<file path="src/rtl/rv_main_control_fsm.sv">
// rv_main_control_fsm
// Multicycle main control FSM for an RV32I core with a unified instruction/data
// memory. Decodes the IR opcode, sequences datapath strobes one state per cycle,
// resolves conditional branches from the ALU flags of A-B and stalls memory
// states on mem_ready.
// Build option: define ILLEGAL_TRAP_EN to trap on unknown opcodes. The sticky
// illegal_instr flag is raised and the FSM parks in ILLEGAL until reset. Without
// the macro, unknown opcodes retire as NOPs and illegal_instr is tied low.
module rv_main_control_fsm #(
  parameter int unsigned USE_MEM_READY = 1
) (
  input  logic       clk,
  input  logic       rst_n,
  input  logic [6:0] OP,
  input  logic [2:0] funct3,
  input  logic       Zero,
  input  logic       LT,
  input  logic       LTU,
  input  logic       mem_ready,
  output logic       PCWrite,
  output logic       IorD,
  output logic       MemRead,
  output logic       MemWrite,
  output logic       IRWrite,
  output logic       RegWrite,
  output logic [1:0] MemtoReg,
  output logic [1:0] ALUSrcA,
  output logic [1:0] ALUSrcB,
  output logic [1:0] ALUOp,
  output logic [1:0] PCSource,
  output logic       instr_retired,
  output logic       illegal_instr,
  output logic [3:0] state
);

  typedef enum logic [3:0] {
    S_RST     = 4'd0,
    S_FETCH   = 4'd1,
    S_DECODE  = 4'd2,
    S_MEMADR  = 4'd3,
    S_MEMRD   = 4'd4,
    S_MEMWB   = 4'd5,
    S_MEMWR   = 4'd6,
    S_EXEC_R  = 4'd7,
    S_EXEC_I  = 4'd8,
    S_ALUWB   = 4'd9,
    S_BRANCH  = 4'd10,
    S_JAL     = 4'd11,
    S_JALR    = 4'd12,
    S_LUI     = 4'd13,
    S_AUIPC   = 4'd14,
    S_ILLEGAL = 4'd15
  } state_t;

  localparam logic [6:0] OP_LOAD   = 7'b0000011;
  localparam logic [6:0] OP_STORE  = 7'b0100011;
  localparam logic [6:0] OP_REG    = 7'b0110011;
  localparam logic [6:0] OP_IMM    = 7'b0010011;
  localparam logic [6:0] OP_BRANCH = 7'b1100011;
  localparam logic [6:0] OP_JAL    = 7'b1101111;
  localparam logic [6:0] OP_JALR   = 7'b1100111;
  localparam logic [6:0] OP_LUI    = 7'b0110111;
  localparam logic [6:0] OP_AUIPC  = 7'b0010111;
  localparam logic [6:0] OP_FENCE  = 7'b0001111;
  localparam logic [6:0] OP_SYSTEM = 7'b1110011;

  state_t r_state;
  state_t w_state_next;
  logic   w_mem_ready;
  logic   w_taken;

  // With the handshake disabled every memory access completes in one cycle.
  assign w_mem_ready = (USE_MEM_READY != 0) ? mem_ready : 1'b1;
  assign state       = r_state;

  // Branch condition: select the flag of A-B that matches funct3.
  always_comb begin
    // NOTE: assign a default before the case so no path leaves w_taken unassigned
    // (a missed path would infer a latch).
    w_taken = 1'b0;
    case (funct3)
      3'b000:  w_taken = Zero;
      3'b001:  w_taken = !Zero;
      3'b100:  w_taken = LT;
      3'b101:  w_taken = !LT;
      3'b110:  w_taken = LTU;
      3'b111:  w_taken = !LTU;
      default: w_taken = 1'b0;
    endcase
  end

  // State register. An async reset aborts the instruction in flight.
  always_ff @(posedge clk or negedge rst_n) begin
    // NOTE: sequential state uses non-blocking assignments so that every
    // register samples pre-edge values.
    if (!rst_n) r_state <= S_RST;
    else        r_state <= w_state_next;
  end

  // Next-state decode and strobes. Outputs depend on the state; PCWrite, IRWrite
  // and instr_retired also depend on mem_ready and the branch flags.
  always_comb begin
    w_state_next  = r_state;
    PCWrite       = 1'b0;
    IorD          = 1'b0;
    MemRead       = 1'b0;
    MemWrite      = 1'b0;
    IRWrite       = 1'b0;
    RegWrite      = 1'b0;
    MemtoReg      = 2'b00;
    ALUSrcA       = 2'b00;
    ALUSrcB       = 2'b00;
    ALUOp         = 2'b00;
    PCSource      = 2'b00;
    instr_retired = 1'b0;

    case (r_state)
      S_RST: w_state_next = S_FETCH;

      // Read the instruction at PC and compute PC+4 in the same cycle.
      S_FETCH: begin
        MemRead = 1'b1;
        ALUSrcB = 2'b01;
        IRWrite = w_mem_ready;
        PCWrite = w_mem_ready;
        if (w_mem_ready) w_state_next = S_DECODE;
      end

      // Speculative branch/jump target: ALUOut <= OldPC + imm.
      S_DECODE: begin
        ALUSrcA = 2'b01;
        ALUSrcB = 2'b10;
        case (OP)
          OP_LOAD, OP_STORE: w_state_next = S_MEMADR;
          OP_REG:            w_state_next = S_EXEC_R;
          OP_IMM:            w_state_next = S_EXEC_I;
          OP_BRANCH:         w_state_next = S_BRANCH;
          OP_JAL:            w_state_next = S_JAL;
          OP_JALR:           w_state_next = S_JALR;
          OP_LUI:            w_state_next = S_LUI;
          OP_AUIPC:          w_state_next = S_AUIPC;
          OP_FENCE, OP_SYSTEM: begin
            instr_retired = 1'b1;
            w_state_next  = S_FETCH;
          end
          default:           w_state_next = S_ILLEGAL;
        endcase
      end

      // Effective address; OP[5] distinguishes a store from a load.
      S_MEMADR: begin
        ALUSrcA      = 2'b10;
        ALUSrcB      = 2'b10;
        w_state_next = OP[5] ? S_MEMWR : S_MEMRD;
      end

      S_MEMRD: begin
        MemRead = 1'b1;
        IorD    = 1'b1;
        if (w_mem_ready) w_state_next = S_MEMWB;
      end

      S_MEMWB: begin
        RegWrite      = 1'b1;
        MemtoReg      = 2'b01;
        instr_retired = 1'b1;
        w_state_next  = S_FETCH;
      end

      S_MEMWR: begin
        MemWrite = 1'b1;
        IorD     = 1'b1;
        if (w_mem_ready) begin
          instr_retired = 1'b1;
          w_state_next  = S_FETCH;
        end
      end

      S_EXEC_R: begin
        ALUSrcA      = 2'b10;
        ALUOp        = 2'b10;
        w_state_next = S_ALUWB;
      end

      S_EXEC_I: begin
        ALUSrcA      = 2'b10;
        ALUSrcB      = 2'b10;
        ALUOp        = 2'b10;
        w_state_next = S_ALUWB;
      end

      S_ALUWB: begin
        RegWrite      = 1'b1;
        instr_retired = 1'b1;
        w_state_next  = S_FETCH;
      end

      // Compare A-B; the target computed in DECODE sits in ALUOut.
      S_BRANCH: begin
        ALUSrcA       = 2'b10;
        ALUOp         = 2'b01;
        PCSource      = 2'b01;
        PCWrite       = w_taken;
        instr_retired = 1'b1;
        w_state_next  = S_FETCH;
      end

      S_JAL: begin
        PCWrite       = 1'b1;
        PCSource      = 2'b01;
        RegWrite      = 1'b1;
        MemtoReg      = 2'b10;
        instr_retired = 1'b1;
        w_state_next  = S_FETCH;
      end

      // rd takes the pre-update PC; A was latched earlier, so rd==rs1 is safe.
      S_JALR: begin
        ALUSrcA       = 2'b10;
        ALUSrcB       = 2'b10;
        PCWrite       = 1'b1;
        RegWrite      = 1'b1;
        MemtoReg      = 2'b10;
        instr_retired = 1'b1;
        w_state_next  = S_FETCH;
      end

      S_LUI: begin
        ALUSrcA      = 2'b11;
        ALUSrcB      = 2'b10;
        w_state_next = S_ALUWB;
      end

      S_AUIPC: begin
        ALUSrcA      = 2'b01;
        ALUSrcB      = 2'b10;
        w_state_next = S_ALUWB;
      end

      S_ILLEGAL: begin
`ifdef ILLEGAL_TRAP_EN
        w_state_next = S_ILLEGAL;
`else
        instr_retired = 1'b1;
        w_state_next  = S_FETCH;
`endif
      end

      default: w_state_next = S_RST;
    endcase
  end

`ifdef ILLEGAL_TRAP_EN
  logic r_illegal;

  // Sticky trap flag: set on entry to ILLEGAL and cleared only by reset.
  always_ff @(posedge clk or negedge rst_n) begin
    if (!rst_n)                         r_illegal <= 1'b0;
    else if (w_state_next == S_ILLEGAL) r_illegal <= 1'b1;
  end

  assign illegal_instr = r_illegal;
`else
  assign illegal_instr = 1'b0;
`endif

endmodule

</file>
<file path="config.mk">
export PLATFORM = ihp-sg13g2
export DESIGN_NAME = rv_main_control_fsm
export DESIGN_NICKNAME = d
export VERILOG_FILES = /design/src/rtl/rv_main_control_fsm.sv
export SDC_FILE = /design/constraint.sdc
export NUM_CORES = 1
export LEC_CHECK = 0
export BUFFER_PORTS_ARGS = -buffer_cell sg13g2_buf_2
export CAP_MARGIN = 25
export CORE_AREA = 17 17 80 83
export DETAILED_ROUTE_END_ITERATION = 8
export DIE_AREA = 0 0 97 100
export PLACE_DENSITY = 0.79
export SLEW_MARGIN = 30
export SYNTH_ARGS = -nofsm -noshare
export SYNTH_HDL_FRONTEND = slang
export SYNTH_SLANG_ARGS = --single-unit
</file>
<file path="constraint.sdc">
create_clock -name clk -period 0.8 [get_ports clk]
set_input_delay 0.04 -clock clk [delete_from_list [all_inputs] [get_ports clk]]
set_output_delay 0.04 -clock clk [all_outputs]
set_load 0.01 [all_outputs]
</file>
<file path="ihp-sg13g2_excerpts/config.mk">
# Some lines of ihp-sg13g2/config.mk
# A value set with ?= is a default, which the design's own settings replace.
export DONT_USE_CELLS += \
sg13g2_lgcp_1 \
sg13g2_sighold \
sg13g2_slgcp_1 \
sg13g2_dfrbp_2
export CORE_MARGIN ?= 17.5
export PLACE_DENSITY ?= 0.65
export MIN_ROUTING_LAYER    ?= Metal2
export MAX_ROUTING_LAYER    ?= Metal5
</file>
<file path="ihp-sg13g2_excerpts/tech.lef">
# Some lines of ihp-sg13g2/lef/sg13g2_tech.lef
LAYER Metal1
  TYPE ROUTING ;
  DIRECTION HORIZONTAL ;
  PITCH 0.42 ;
  WIDTH 0.16 ;
END Metal1
LAYER Metal2
  TYPE ROUTING ;
  DIRECTION VERTICAL ;
  PITCH 0.48 ;
  WIDTH 0.20 ;
END Metal2
LAYER Metal3
  TYPE ROUTING ;
  DIRECTION HORIZONTAL ;
  PITCH 0.42 ;
  WIDTH 0.20 ;
END Metal3
LAYER Metal4
  TYPE ROUTING ;
  DIRECTION VERTICAL ;
  PITCH 0.48 ;
  WIDTH 0.20 ;
END Metal4
LAYER Metal5
  TYPE ROUTING ;
  DIRECTION HORIZONTAL ;
  PITCH 0.42 ;
  WIDTH 0.20 ;
END Metal5
# Some lines of ihp-sg13g2/lef/sg13g2_stdcell.lef
SITE CoreSite
  CLASS CORE ;
  SIZE 0.48 BY 3.78 ;
END CoreSite
</file>
<file path="ihp-sg13g2_excerpts/setRC.tcl">
# Some lines of ihp-sg13g2/setRC.tcl
# kohm/um and pF/um, for estimates until the routed wires are extracted.
set_layer_rc -layer Metal2 -resistance 2.53519E-03 -capacitance 1.69121E-04
set_layer_rc -layer Metal3 -resistance 1.54329E-03 -capacitance 1.82832E-04
set_layer_rc -layer Metal4 -resistance 6.31424E-04 -capacitance 1.66454E-04
set_layer_rc -layer Metal5 -resistance 6.84051E-04 -capacitance 8.57431E-05
set_wire_rc -signal -resistance 2.07259E-03 -capacitance 1.73072E-04
set_wire_rc -clock -resistance 2.48603E-03 -capacitance 1.44812E-04
</file>
<file path="ihp-sg13g2_excerpts/cells.lib">
/* Excerpt of the cell library that the flow read, with its values unchanged. Cells: for some kinds
   of gate, the type with the most total area after synthesis of the first run. Some cells of the
   worst setup path after synthesis of the first run are included. Some of that path's arcs have
   their delay table, with only the index points near the path's slews and loads. Of an arc's
   conditions, only those that set its delay on the path are kept. Everything else is left out. */
/* ihp-sg13g2/lib/sg13g2_stdcell_typ_1p20V_25C.lib */
library (sg13g2_stdcell_typ_1p20V_25C) {
  delay_model : table_lookup;
  capacitive_load_unit (1,pf);
  leakage_power_unit : "1pW";
  time_unit : "1ns";
  voltage_unit : "1V";
  nom_temperature : 25;
  nom_voltage : 1.2;
  operating_conditions (sg13g2_stdcell_typ_1p20V_25C) {
    process : 1;
    temperature : 25;
    voltage : 1.2;
  }
  lu_table_template (TIMING_DELAY_7x7ds1) {
    variable_1 : input_net_transition;
    variable_2 : total_output_net_capacitance;
  }
  cell (sg13g2_a21oi_1) {
    area : 9.072;
    pin (Y) {
      direction : "output";
      function : "!((A1*A2)+B1)";
      timing () {
        related_pin : "B1";
        timing_sense : negative_unate;
        timing_type : combinational;
        when : "(A1 * !A2)";
        cell_fall (TIMING_DELAY_7x7ds1) {
          index_1 ("0.0186, 0.0966, 0.174");
          index_2 ("0.001, 0.0234");
          values ( \
            "0.0222611, 0.0743531", \
            "0.0440485, 0.120523", \
            "0.0556424, 0.155019" \
          );
        }
      }
    }
    pin (A1) {
      direction : "input";
      capacitance : 0.00301392;
      rise_capacitance : 0.00298592;
      fall_capacitance : 0.00304192;
    }
    pin (A2) {
      direction : "input";
      capacitance : 0.00304949;
      rise_capacitance : 0.00309582;
      fall_capacitance : 0.00300316;
    }
    pin (B1) {
      direction : "input";
      capacitance : 0.00287829;
      rise_capacitance : 0.0029488;
      fall_capacitance : 0.00280779;
    }
  }
  cell (sg13g2_buf_16) {
    area : 45.36;
    pin (X) {
      direction : "output";
      function : "A";
      timing () {
        related_pin : "A";
        timing_sense : positive_unate;
        timing_type : combinational;
        cell_rise (TIMING_DELAY_7x7ds1) {
          index_1 ("0.0966, 0.174, 0.3294");
          index_2 ("0.001, 0.3744");
          values ( \
            "0.09361, 0.168776", \
            "0.118026, 0.195208", \
            "0.153532, 0.234971" \
          );
        }
      }
    }
    pin (A) {
      direction : "input";
      capacitance : 0.0170499;
      rise_capacitance : 0.0173358;
      fall_capacitance : 0.016764;
    }
  }
  cell (sg13g2_buf_8) {
    area : 23.5872;
    cell_leakage_power : 692.69;
    pin (X) {
      direction : "output";
      function : "A";
    }
    pin (A) {
      direction : "input";
      capacitance : 0.00856578;
      rise_capacitance : 0.00870885;
      fall_capacitance : 0.00842272;
    }
  }
  cell (sg13g2_dfrbpq_1) {
    area : 48.9888;
    cell_leakage_power : 510.516;
    pin (Q) {
      direction : "output";
      function : "IQ";
      timing () {
        related_pin : "CLK";
        timing_sense : non_unate;
        timing_type : rising_edge;
        cell_rise (TIMING_DELAY_7x7ds1) {
          index_1 ("0.0186, 0.0966");
          index_2 ("0.0234, 0.039, 0.0648");
          values ( \
            "0.221556, 0.264872, 0.336742", \
            "0.259702, 0.303134, 0.374646" \
          );
        }
      }
    }
    pin (CLK) {
      direction : "input";
      capacitance : 0.00276968;
      rise_capacitance : 0.00296935;
      fall_capacitance : 0.00253673;
    }
    pin (D) {
      direction : "input";
      capacitance : 0.00141962;
      rise_capacitance : 0.00140953;
      fall_capacitance : 0.00142972;
    }
    pin (RESET_B) {
      direction : "input";
      capacitance : 0.00508666;
      rise_capacitance : 0.00509659;
      fall_capacitance : 0.00507838;
    }
    ff (IQ,IQN) {
      clear : "RESET_B'";
      clocked_on : "CLK";
      next_state : "D";
    }
  }
  cell (sg13g2_nand2b_1) {
    area : 9.072;
    pin (Y) {
      direction : "output";
      function : "!(!A_N*B)";
      timing () {
        related_pin : "A_N";
        timing_sense : positive_unate;
        timing_type : combinational;
        cell_rise (TIMING_DELAY_7x7ds1) {
          index_1 ("0.0186, 0.0966");
          index_2 ("0.001, 0.0234, 0.039");
          values ( \
            "0.0520899, 0.117563, 0.161084", \
            "0.0854411, 0.151485, 0.195193" \
          );
        }
      }
    }
    pin (A_N) {
      direction : "input";
      capacitance : 0.00224218;
      rise_capacitance : 0.0022721;
      fall_capacitance : 0.00221226;
    }
    pin (B) {
      direction : "input";
      capacitance : 0.00302537;
      rise_capacitance : 0.00314371;
      fall_capacitance : 0.00290704;
    }
  }
  cell (sg13g2_nand4_1) {
    area : 10.8864;
    pin (Y) {
      direction : "output";
      function : "!(A*B*C*D)";
      timing () {
        related_pin : "D";
        timing_sense : negative_unate;
        timing_type : combinational;
        cell_fall (TIMING_DELAY_7x7ds1) {
          index_1 ("0.0186, 0.0966");
          index_2 ("0.001, 0.0234");
          values ( \
            "0.0829563, 0.26089", \
            "0.108794, 0.289985" \
          );
        }
      }
    }
    pin (A) {
      direction : "input";
      capacitance : 0.00287103;
      rise_capacitance : 0.00290247;
      fall_capacitance : 0.00283958;
    }
    pin (B) {
      direction : "input";
      capacitance : 0.00301034;
      rise_capacitance : 0.00310698;
      fall_capacitance : 0.00291369;
    }
    pin (C) {
      direction : "input";
      capacitance : 0.00302907;
      rise_capacitance : 0.00313842;
      fall_capacitance : 0.00291972;
    }
    pin (D) {
      direction : "input";
      capacitance : 0.00299934;
      rise_capacitance : 0.00312127;
      fall_capacitance : 0.00287742;
    }
  }
  cell (sg13g2_nor3_1) {
    area : 9.072;
    pin (Y) {
      direction : "output";
      function : "!(A+B+C)";
      timing () {
        related_pin : "C";
        timing_sense : negative_unate;
        timing_type : combinational;
        cell_rise (TIMING_DELAY_7x7ds1) {
          index_1 ("0.0186, 0.0966");
          index_2 ("0.001, 0.0234");
          values ( \
            "0.05497, 0.255903", \
            "0.079928, 0.28532" \
          );
        }
      }
    }
    pin (A) {
      direction : "input";
      capacitance : 0.00301098;
      rise_capacitance : 0.00297013;
      fall_capacitance : 0.00305182;
    }
    pin (B) {
      direction : "input";
      capacitance : 0.00302226;
      rise_capacitance : 0.00301265;
      fall_capacitance : 0.00303188;
    }
    pin (C) {
      direction : "input";
      capacitance : 0.00289876;
      rise_capacitance : 0.00297618;
      fall_capacitance : 0.00282134;
    }
  }
  cell (sg13g2_o21ai_1) {
    area : 9.072;
    cell_leakage_power : 126.64;
    pin (Y) {
      direction : "output";
      function : "!((A1+A2)*B1)";
    }
    pin (A1) {
      direction : "input";
      capacitance : 0.00337155;
      rise_capacitance : 0.00346418;
      fall_capacitance : 0.00327892;
    }
    pin (A2) {
      direction : "input";
      capacitance : 0.0033406;
      rise_capacitance : 0.00352754;
      fall_capacitance : 0.00315366;
    }
    pin (B1) {
      direction : "input";
      capacitance : 0.00320963;
      rise_capacitance : 0.00329962;
      fall_capacitance : 0.00311964;
    }
  }
}
</file>
# == Word-level counts from Yosys, hierarchy flattened ==
# Index checks and enable logic that the tools add are counted.
# totals
reg_bits,4
out_inout_bits,22
wordCells,76
in_bits,16
# op_classes
n_reduce_logical,20
n_eq_ne,34
muxes,21
# ops
operator,n
$pmux W4 S9,1
$eq A4 B4 Y1 const B,8
$eq A7 B7 Y1 const B,4
$pmux W4 S7,1
$eq A7 B6 Y1 const B,3
$eq A4 B3 Y1 const B,4
$reduce_or A2 Y1,8
$eq A7 B5 Y1 const B,2
$eq A3 B3 Y1 const B,4
$mux W4,3
$pmux W2 S2,3
$reduce_or A6 Y1,2
$eq A4 B2 Y1 const B,2
$mux W1,8
$reduce_or A4 Y1,2
$eq A7 B2 Y1 const B,1
$eq A7 B4 Y1 const B,1
$reduce_or A7 Y1,1
$ne A2 B2 Y1 const B,3
$pmux W1 S3,2
$pmux W1 S6,1
$pmux W2 S3,1
$reduce_or A5 Y1,1
$eq A4 B1 Y1 const B,1
6 further kinds,8

# == Longest topological paths before layout ==
# Gate-level depths: netlist of the first run.
# depth
ltp_word,4
ltp_mapped,6
ltp_nobuf,4

# == Worst setup path before layout of the first run ==
# Ideal clock, no wire load.
# synth_path
kind,reg-to-reg
from,"reg r_state[1], in the netlist state[1]"
to,"reg r_state[3], in the netlist state[3]"
n_path_buf,1
path_stages_with_launch,6
slack_ps,-7
required_ps,677
arrival_ps,683
cell_sequence,dfrbpq_1 -> buf_16 -> nand2b_1 -> nand4_1 -> nor3_1 -> a21oi_1
# synth_between
elab_chain_len,3
word_cells_on_any_way,23
classes_between,eq/ne: 18; mux: 1; reduce/logical: 4
# synth_lines
element,line,rtl
"start, declared",67,state_t r_state;
"start signal, assigned",97,else r_state <= w_state_next;
"$eq A4 B4 Y1, or another cell as far along",117,case (r_state)
"$reduce_or A7 Y1 (no source line), or another cell as far along",n/a,
$pmux W4 S7 or $reduce_and A3 Y1 (tied branches),n/a,
# Several ways; a longest one is shown, not always the timed one.
# A chain may end at the register's enable or synchronous reset.

# == Worst setup path in the final report of the first run ==
# layout_path
from,"reg r_state[1], in the netlist state[1]"
to,out ALUSrcB[1]
# layout_between
elab_chain_len,3
word_cells_on_any_way,9
classes_between,eq/ne: 7; mux: 1; reduce/logical: 1
# layout_lines
element,line,rtl
$eq A4 B2 Y1 or $eq A4 B4 Y1 (tied branches),117,
$reduce_or A6 Y1 (no source line),n/a,
$pmux W2 S2 (*),117,
"end, declared",28,"output logic [1:0] ALUSrcB,"
# Mark *: on every way between the ends. The rest lies on a longest branch, timed or not.

# == The excerpt's cells in the synthesized netlist of the first run ==
# synth_cells_by_type
lib_cell,n,total_area_um2
dfrbpq_1,4,196.0
buf_8,7,165.1
o21ai_1,16,145.2
a21oi_1,7,63.5
nand2b_1,7,63.5
buf_16,1,45.4
nor3_1,5,45.4
nand4_1,3,32.7
types not in the excerpt (22),81,792.6
all cells,131,1549.2

# == Cell delays on the worst setup path before layout of the first run ==
# Ideal clock, no wire load.
# synth_path_start
kind,reg-to-reg
launch_clock_arrival_ns,0.0000
# synth_arcs
lib_cell,arc,edge_in_out,in_slew_ns,output_load_pF,cell_delay_ns
dfrbpq_1,CLK -> Q,rise -> rise,0.0000,0.0347,0.2438
buf_16,A -> X,rise -> rise,0.1484,0.0366,0.1172
nand2b_1,A_N -> Y,rise -> rise,0.0292,0.0092,0.0806
nand4_1,D -> Y,rise -> fall,0.0535,0.0028,0.1091
nor3_1,C -> Y,fall -> rise,0.0740,0.0030,0.0904
a21oi_1,B1 -> Y,rise -> fall,0.0850,0.0014,0.0422
# synth_path_end
arrival_ns,0.6834
required_ns,0.6766
slack_ns,-0.0068

==> results of run 1 <==
final timing paths:
kind | start | cells after the start | endpoint | slack [ps]
setup reg to reg | state[1]$_DFFE_PN0P_ | 6 | state[1]$_DFFE_PN0P_ | -150
min in group clk | OP[1] | 4 | state[2]$_DFFE_PN0P_ | 210
max in group asynchronous | rst_n | 1 | state[3]$_DFFE_PN0P_ | 670
hold reg to reg | state[3]$_DFFE_PN0P_ | 3 | state[2]$_DFFE_PN0P_ | 460
setup / recovery | state[1]$_DFFE_PN0P_ | 7 | ALUSrcB[1] | -160
hold / removal | rst_n | 1 | state[0]$_DFFE_PN0P_ | 100
kinds of logic after synthesis:
group	Yosys count
and+or+nand+nor	66
AOI/OAI and AO/OA	34
buffers and inverters	19
xor gates and xnor gates	5
DFF	4
muxes	2
other	1
worst max-delay path, stage by stage, from the launching register on:
cell and delay [ps]:
dfrbpq_2 220, buf_8 90, nor2b_2 110, o21ai_1 80, buf_1 80, a22oi_1 90
inv_1 40, buf_2 80
routing by layer:
layer   GRT usage [%]  vias up
Metal1              -      584
Metal2          18.59      530
Metal3          7.444       47
Metal4              0        0
Metal5              0        -
metrics by stage:
stage / hold slack, ps / setup slack [ps]
finish: 103.2 / -160.2
global route: 97.93 / -226.5
CTS: 100.4 / -147.2
detailed placement: 240.1 / -43.45
global placement: 239.6 / -17.55
floorplan: 137.0 / 50.69
timing repair:
action / in CTS / in global routing
setup buffers: 5 / 9
pin swaps: 7 / 16
endpoints found under the setup margin: 20 / 20
resized for setup: 8 / 17
final cells by class:
class	instances	area share (%)
Multi-Input combinational cell	107	52.22
Timing Repair Buffer	74	33.79
Sequential cell	4	9.556
Inverter	8	2.133
Clock buffer	4	1.621
Tie cell	2	0.6826
placed cells by master, fill, tap and decap left out:
master	synthesis	final
a21o_1	2	2
a21oi_1	7	5
a21oi_2	0	2
a22oi_1	9	9
and2_1	7	7
and3_1	1	1
buf_1	2	23
buf_2	0	49
buf_8	7	6
dfrbpq_2	0	4
inv_1	8	7
inv_2	0	1
mux2_1	1	1
mux2_2	1	1
nand2_1	7	7
nand2b_1	7	5
nand2b_2	2	4
nand3_1	7	7
nand3b_1	2	2
nand4_1	3	3
nor2_1	6	5
nor2_2	2	3
nor2b_1	6	6
nor2b_2	3	3
nor3_1	5	2
nor3_2	0	3
nor4_1	2	2
o21ai_1	16	16
or2_1	6	6
tielo	1	2
xnor2_1	2	2
xor2_1	3	3
power groups by stage:
stage	logic (uW)	clock network, uW	registers, uW
after floorplan	1190	0	450
after global placement	1580	0	454
after detailed placement	1630	0	456
after CTS	1780	139	467
after global routing	2130	153	483
final	1950	139	475
==> key figures, run 1 <==
Floorplanning
  – Ports: 38
  – Die area: 9700 um^2
  – Die W: 97 um
  – CORE AREA: 3774 um^2
  – Starting density of the core: 41.06%
  – # rows: 16
  – N_taps: 0
  – Die Y: 100 um

Logic synthesis
  – Synth top cells by count: o21ai_1 (16), a22oi_1 (9), inv_1 (8)
  – Post-synthesis xor/xnor area fraction: 4.685%
  – Sequential fraction of the synthesis area: 12.65%
  – Cells after Synth: 131
  – Synth warn: 1
  – Synth Cell Area: 1549 um^2
  – Most numerous cell in the Yosys netlist: o21ai_1
  – Synth Flop Type: dfrbpq_1
  – Count of cell types in the netlist: 30
  – Top cells by area, synth: dfrbpq_1 (13%), buf_8 (11%), o21ai_1 (9.4%), a22oi_1 (6.3%), a21oi_1 (4.1%)
  – Syn avg cell area: 11.83 um^2
  – Complex-gate fraction of the synthesized area: 21.41%
  – Mux cell area share after synthesis: 2.460%
  – Cell taking the most area after synthesis: dfrbpq_1
  – Flops & latches, synth: 4
  – Simple-gate share of the synthesized area: 40.06%
  – Share of the synthesized area in the top cell type: 12.65%
  – Largest family of logic cells by synthesized area: simple AND/OR/NAND/NOR gates

Final layout
  – Layout net count: 216
  – Multi-input logic area: 1110 um^2
  – Final cell count without fillers: 199
  – Ratio of cells with drive above 1 in the final layout: 38.19%
  – Antenna Cells: 0
  – Final core utilization: 56.35%
  – Register Area: 203.2 um^2
  – Fillers: 223
  – Final instance area: 2126 um^2
  – Max reg flops: 4
  – Area delta synth->final: 37.24%

Timing
  – Finish-stage setup viols: 20
  – Worst-margin pin slew: 164.9 ps
  – Slew Limit Headroom: 93.43%
  – Final setup margin: -160.2 ps
  – Setup Total Neg Slack: -1791 ps
  – Tmin final: 960.2 ps
  – Slew Limit Fails: 0
  – Final Hold Viols: 0
  – Tcrit/Tclk final: 120.0%
  – Max-fanout violation count: 0
  – Maximum clock rate: 1041 MHz
  – Post-Route Skew: 2.660 ps
  – RSZ-0062 raised after global routing: true

Detailed routing
  – DRC viols: 0
  – Total Wirelength: 4288 um
  – DR vias: 1161
  – TritonRoute pass-1 iters: 4
  – WL Metal2: 2529 um
  – Metal4 Routed Length: 221 um
  – Initial DRC count: 108
  – WL per Instance: 21.55 um
  – WL Metal3: 1537 um
  – Antenna Nets Post-Route: 0
  – Top Layer Used: Metal4
  – Vias per cell: 5.834

Worst setup path
  – CP endpoint kind: primary output
  – Worst EP required: 760 ps
  – Crit Path Class: flop to primary output
  – Crit path arrival time: 920 ps
  – Worst setup SP type: flop
  – Worst Path Max Fanout: 5

CTS
  – TritonCTS clock tree: done
  – Clock-pin slew on the worst setup and hold paths: 30 ps
  – Sink Count: 4
  – Clock Latency Late Sink: 140 ps
  – CTS Root Cell: buf_2
  – Hold_buf cts: 0
  – CTS buffer count: 3
  – Max H-tree Level: 1
  – Max clock buf depth: 2

Pwr
  – Clock power share: 5.4%
  – Sw Share: 40.87%
  – Overall Power: 2564 uW
  – Leakage: 0.1174 uW
  – Internal cell power: 1516 uW
  – P_sw: 1048 uW
  – Logic pwr share: 76.0%
  – Power per standard cell area: 1206 nW/um^2
  – Maximum VDD drop: 0.01270 V
  – Seq pwr share: 18.5%

Run status
  – Outcome: complete, but fails checks
  – Failing checks: negative setup slack

Worst hold path
  – Hold crit path type: input pin to asynchronous set/reset pin

GRT
  – First-pass GRT wire length: 6616 um
  – Number of global-route vias before repair: 1076
  – Gr usage total: 6.073%
  – Pin count of the biggest net entering global routing: 9
  – Congestion Overflow GR: 0
  – Initial antenna violation count: 0

Placement
  – PortBufs: 35
  – HPWL after detailed placement: 3369 um
  – DP Area: 1885 um^2
  – Placed Cells: 184
  – Routability cong.: 0.5198

Run
  – Max_cap viols: 0
No activity file was read; power rests on OpenSTA's default activity.
==> run 2: changes to the inputs <==
- CTS_CLUSTER_SIZE: unset -> 7
- HOLD_SLACK_MARGIN: unset -> 0.15
- PLACE_DENSITY: 0.79 -> unset
- PLACE_DENSITY_LB_ADDON: unset -> 0.08
==> key figures, run 2 (synthesis gave the netlist of run 1 again) <==
Worst setup path
  – Reg2Reg Launch Point: state[1]$_DFFE_PN0P_
  – Crit path arrival time: 990 ps
  – Worst EP required: 820 ps
  – Worst setup SP type: flop
  – Worst Path Max Fanout: 7
  – Worst R2R Path Depth: 7
  – Crit Path Class: flop to flop
  – Reg2reg setup slack: -170 ps
  – Worst reg2reg path endpoint: state[1]$_DFFE_PN0P_
  – CP endpoint kind: flop

Floorplanning
  – Starting density of the core: 41.06%
  – Die W: 97 um
  – # rows: 16
  – Die Y: 100 um
  – Die area: 9700 um^2
  – CORE AREA: 3774 um^2
  – Ports: 38
  – N_taps: 0

Timing
  – RSZ-0062 raised after global routing: true
  – Worst-margin pin slew: 141.5 ps
  – Post-Route Skew: 4.293 ps
  – Finish-stage setup viols: 19
  – Setup Total Neg Slack: -1761 ps
  – Maximum clock rate: 1029 MHz
  – Final Hold Viols: 0
  – Tcrit/Tclk final: 121.5%
  – Max-fanout violation count: 0
  – Slew Limit Fails: 0
  – Tmin final: 971.8 ps
  – Final setup margin: -171.8 ps
  – Slew Limit Headroom: 94.36%

GRT
  – Congestion Overflow GR: 0
  – Pin count of the biggest net entering global routing: 9
  – Number of global-route vias before repair: 1102
  – First-pass GRT wire length: 6696 um
  – Metal4 Use GR: 0%
  – Gr usage total: 6.173%
  – Metal3 Use GR: 7.254%
  – Metal2 GRT Util: 19.34%
  – Busiest grt layer: Metal2
  – Initial antenna violation count: 0

CTS
  – CTS Root Cell: buf_2
  – Clock-pin slew on the worst setup and hold paths: 30 ps
  – Max clock buf depth: 2
  – Clock Latency Late Sink: 140 ps
  – CTS buffer count: 3
  – Max H-tree Level: 1
  – TritonCTS clock tree: done
  – Sink Count: 4

Pwr
  – Maximum VDD drop: 0.01196 V
  – Power per standard cell area: 1212 nW/um^2
  – Leakage: 0.1111 uW
  – Overall Power: 2698 uW

Detailed routing
  – Total Wirelength: 4362 um
  – DR vias: 1124
  – Vias per cell: 5.430
  – WL per Instance: 21.07 um
  – TritonRoute pass-1 iters: 4
  – Initial DRC count: 59
  – Antenna Nets Post-Route: 0
  – DRC viols: 0

Placement
  – Setup WS pre-CTS: -49.67 ps
  – PortBufs: 35
  – Routability cong.: 0.4747
  – Placed Cells: 185
  – HPWL after detailed placement: 3523 um
  – DP Area: 1916 um^2

Final layout
  – Commonest non-fill, non-tap cell in the layout: buf_2
  – Max reg flops: 4
  – Final instance area: 2226 um^2
  – Ratio of cells with drive above 1 in the final layout: 36.71%
  – Final cell count without fillers: 207
  – Antenna Cells: 0
  – Most frequent cells in the layout: buf_2 (47), buf_1 (29), o21ai_1 (16)
  – Area delta synth->final: 43.68%
  – Fillers: 232
  – Layout net count: 224

Worst hold path
  – Hold Path Cell Cnt: 3
  – Hold endpoint: state[0]$_DFFE_PN0P_
  – Hold crit path type: input pin to flop
  – Hold path start: OP[3]

Run status
  – Failing checks: negative setup slack
  – Outcome: complete, but fails checks

Run
  – Max_cap viols: 0
[run 2: layout make-up]
type,count,area [um^2],area share (%)
multi-input combinational,107,1107,49.71
timing repair buffer,82,821.9,36.92
sequential,4,203.2,9.128
inverter,8,45.36,2.037
clock buffer,4,34.47,1.548
tie,2,14.52,0.6520
[run 2: what timing repair did]
action,CTS,global route
endpoints found under the setup margin,19,19
hold buffers,1,0
hold endpoints to repair,4,0
resized for setup,8,19
pin swaps,6,17
setup buffers,6,11
[run 2: worst max-delay path: stages (launching register included)]
cell	delay (ps)
dfrbpq_2	220
buf_1	110
buf_8	80
buf_1	60
mux2_2	170
a22oi_1	80
or2_1	80
o21ai_1	40
[run 2: how the worst max path moves through the flow]
stage | cells after the start | start | endpoint
final | 7 | state[1]$_DFFE_PN0P_ | state[1]$_DFFE_PN0P_
after global routing | 6 | state[1]$_DFFE_PN0P_ | PCWrite
after CTS | 6 | state[1]$_DFFE_PN0P_ | instr_retired
after detailed placement | 6 | state[1]$_DFFE_PN0P_ | instr_retired
after global placement | 6 | state[3]$_DFFE_PN0P_ | instr_retired
after floorplan | 5 | state[1]$_DFFE_PN0P_ | state[3]$_DFFE_PN0P_
[run 2: metrics by stage]
| stage | hold slack [ps] | utilization, % |
|---|---|---|
| floorplan | 137.0 | - |
| global placement | 245.7 | 50.77 |
| detailed placement | 244.4 | 50.77 |
| CTS | 189.7 | 54.23 |
| global route | 232.2 | 58.99 |
| finish | 189.9 | 58.99 |
[run 2: power by group]
part           switching [uW]  internal, uW
Clock                    50.2          87.1
Combinational             936          1160
Sequential               76.3           393
[run 2: layer usage]
| layer | routed length (um) | vias up |
|---|---|---|
| Metal4 | 123 | 0 |
| Metal1 | - | 602 |
| Metal5 | 0 | - |
| Metal2 | 2757 | 495 |
| Metal3 | 1482 | 27 |
==> run 3: changes to the inputs <==
- MAX_ROUTING_LAYER: unset -> Metal4
- REMOVE_ABC_BUFFERS: unset -> 1
- clock period: 0.8 -> 1.1 ns (I/O delays scaled with it)
==> key figures, run 3 (synthesis gave the netlist of run 1 again) <==
Run status
  – Outcome: complete, no violations

Final layout
  – Max reg flops: 4
  – Most frequent cells in the layout: buf_2 (43), o21ai_1 (16), buf_1 (11)
  – Register Area: 199.6 um^2
  – Final core utilization: 48.27%
  – Multi-input logic area: 1063 um^2
  – Area delta synth->final: 17.56%
  – Antenna Cells: 0
  – Commonest non-fill, non-tap cell in the layout: buf_2
  – Layout net count: 195
  – Ratio of cells with drive above 1 in the final layout: 30.51%
  – Fillers: 258

Timing
  – Setup Total Neg Slack: 0 ps
  – Max-fanout violation count: 0
  – Tcrit/Tclk final: 91.02%
  – RSZ-0062 raised after global routing: false
  – Post-Route Skew: 1.842 ps
  – Finish-stage setup viols: 0
  – Slew Limit Fails: 0
  – Worst-margin pin slew: 156.8 ps
  – Tmin final: 1001 ps
  – Final Hold Viols: 0
  – Slew Limit Headroom: 93.75%
  – Maximum clock rate: 998.8 MHz

Worst hold path
  – Hold crit path type: input pin to flop

Run
  – Max_cap viols: 0

Placement
  – HPWL after detailed placement: 3140 um
  – PortBufs: 35
  – Routability cong.: 0.6158

Floorplanning
  – Die W: 97 um
  – Ports: 38
  – N_taps: 0
  – Die Y: 100 um
  – Starting density of the core: 41.06%
  – # rows: 16
  – Die area: 9700 um^2
  – CORE AREA: 3774 um^2

GRT
  – Gr usage total: 7.672%
  – Congestion Overflow GR: 0
  – Initial antenna violation count: 0
  – First-pass GRT wire length: 5853 um
  – Number of global-route vias before repair: 984
  – Pin count of the biggest net entering global routing: 9

CTS
  – Max H-tree Level: 1
  – Clock-pin slew on the worst setup and hold paths: 30 ps
  – Sink Count: 4
  – CTS Root Cell: buf_2
  – Max clock buf depth: 2
  – Clock Latency Late Sink: 140 ps
  – CTS buffer count: 3
  – TritonCTS clock tree: done

Detailed routing
  – Initial DRC count: 62
  – Total Wirelength: 3742 um
  – DR vias: 1000
  – WL per Instance: 21.14 um
  – TritonRoute pass-1 iters: 4
  – Antenna Nets Post-Route: 0
  – DRC viols: 0
  – Vias per cell: 5.650

Worst setup path
  – Crit path max-delay family: buffers and inverters
  – Crit-path max cell delay: 200 ps
  – Crit Path Class: flop to primary output
  – CP endpoint kind: primary output
  – Slowest library cell on the worst path: dfrbpq_1
  – Most common cell on crit path: buf_2
  – Worst EP required: 1040 ps
  – CP bufs+invs: 4
  – Critical-path cell list: buf_2 -> buf_2 -> buf_1 -> a22oi_1 -> o21ai_1 -> buf_2
  – Crit path arrival time: 950 ps
  – Worst Path Max Fanout: 8
  – Worst setup SP type: flop

Pwr
  – Maximum VDD drop: 0.01146 V
  – Power per standard cell area: 821.9 nW/um^2
  – Overall Power: 1497 uW
  – Leakage: 0.1276 uW
[run 3: cell type report]
type | count | share of cell area [%]
clock buffers | 3 | 1.494
inverters | 8 | 2.390
multi-input cells | 107 | 58.37
flip-flops and latches | 4 | 10.96
tie cells | 2 | 0.7968
repair buffers | 53 | 26.00
[run 3: worst register-to-register path, stage delays in order (launching register included)]
cell and delay [ps]:
dfrbpq_2 230, buf_2 140, nor2b_1 140, a22oi_1 80, or2_1 110, o21ai_1 40
[run 3: final timing paths]
| check | cells after the start | slack (ps) | start | to |
|---|---|---|---|---|
| worst min register to register | 3 | 420 | state[2]$_DFFE_PN0P_ | state[1]$_DFFE_PN0P_ |
| min in group asynchronous | 2 | 480 | rst_n | state[1]$_DFFE_PN0P_ |
| worst max-delay path | 6 | 100 | state[3]$_DFFE_PN0P_ | PCWrite |
| worst max register to register | 5 | 240 | state[2]$_DFFE_PN0P_ | state[1]$_DFFE_PN0P_ |
| max in group asynchronous | 2 | 600 | rst_n | state[2]$_DFFE_PN0P_ |
| worst min-delay path | 4 | 220 | OP[5] | state[3]$_DFFE_PN0P_ |
[run 3: power breakdown]
| group | switching [uW] | total, uW | internal (uW) |
|---|---|---|---|
| clock network | 35.7 | 88.9 | 53.1 |
| registers | 45.8 | 326 | 280 |
| logic | 566 | 1080 | 516 |
| total | 647 | 1500 | 850 |
[run 3: metrics by stage]
step | hold WS, ps | area [um^2] | setup WS, ps | std cells
2_1_floorplan | 152.0 | 1317 | 188.7 | 121
3_3_place_gp | 259.6 | 1735 | 185.3 | 169
3_5_place_dp | 260.4 | 1735 | 149.4 | 169
4_1_cts | 212.5 | 1784 | 21.06 | 173
5_1_grt | 235.9 | 1822 | 5.806 | 177
6_report | 217.1 | 1822 | 98.81 | 177
[run 3: what timing repair did]
item / in CTS / in global routing
hold buffers: 1 / 0
endpoints found under the hold margin: 4 / 0
resized for setup: 1 / 5
cloned: 0 / 0
endpoints found under the setup margin: 1 / 5
setup buffers: 0 / 4
pin swaps: 0 / 2
[run 3: routing by layer]
metal | routed length [um] | share of wire [%] | track usage (%)
Metal2 | 2073 | 55 | 15.34
Metal3 | 1606 | 43 | 7.672
Metal4 | 61 | 1.6 | 0
Metal5 | 0 | 0 | -
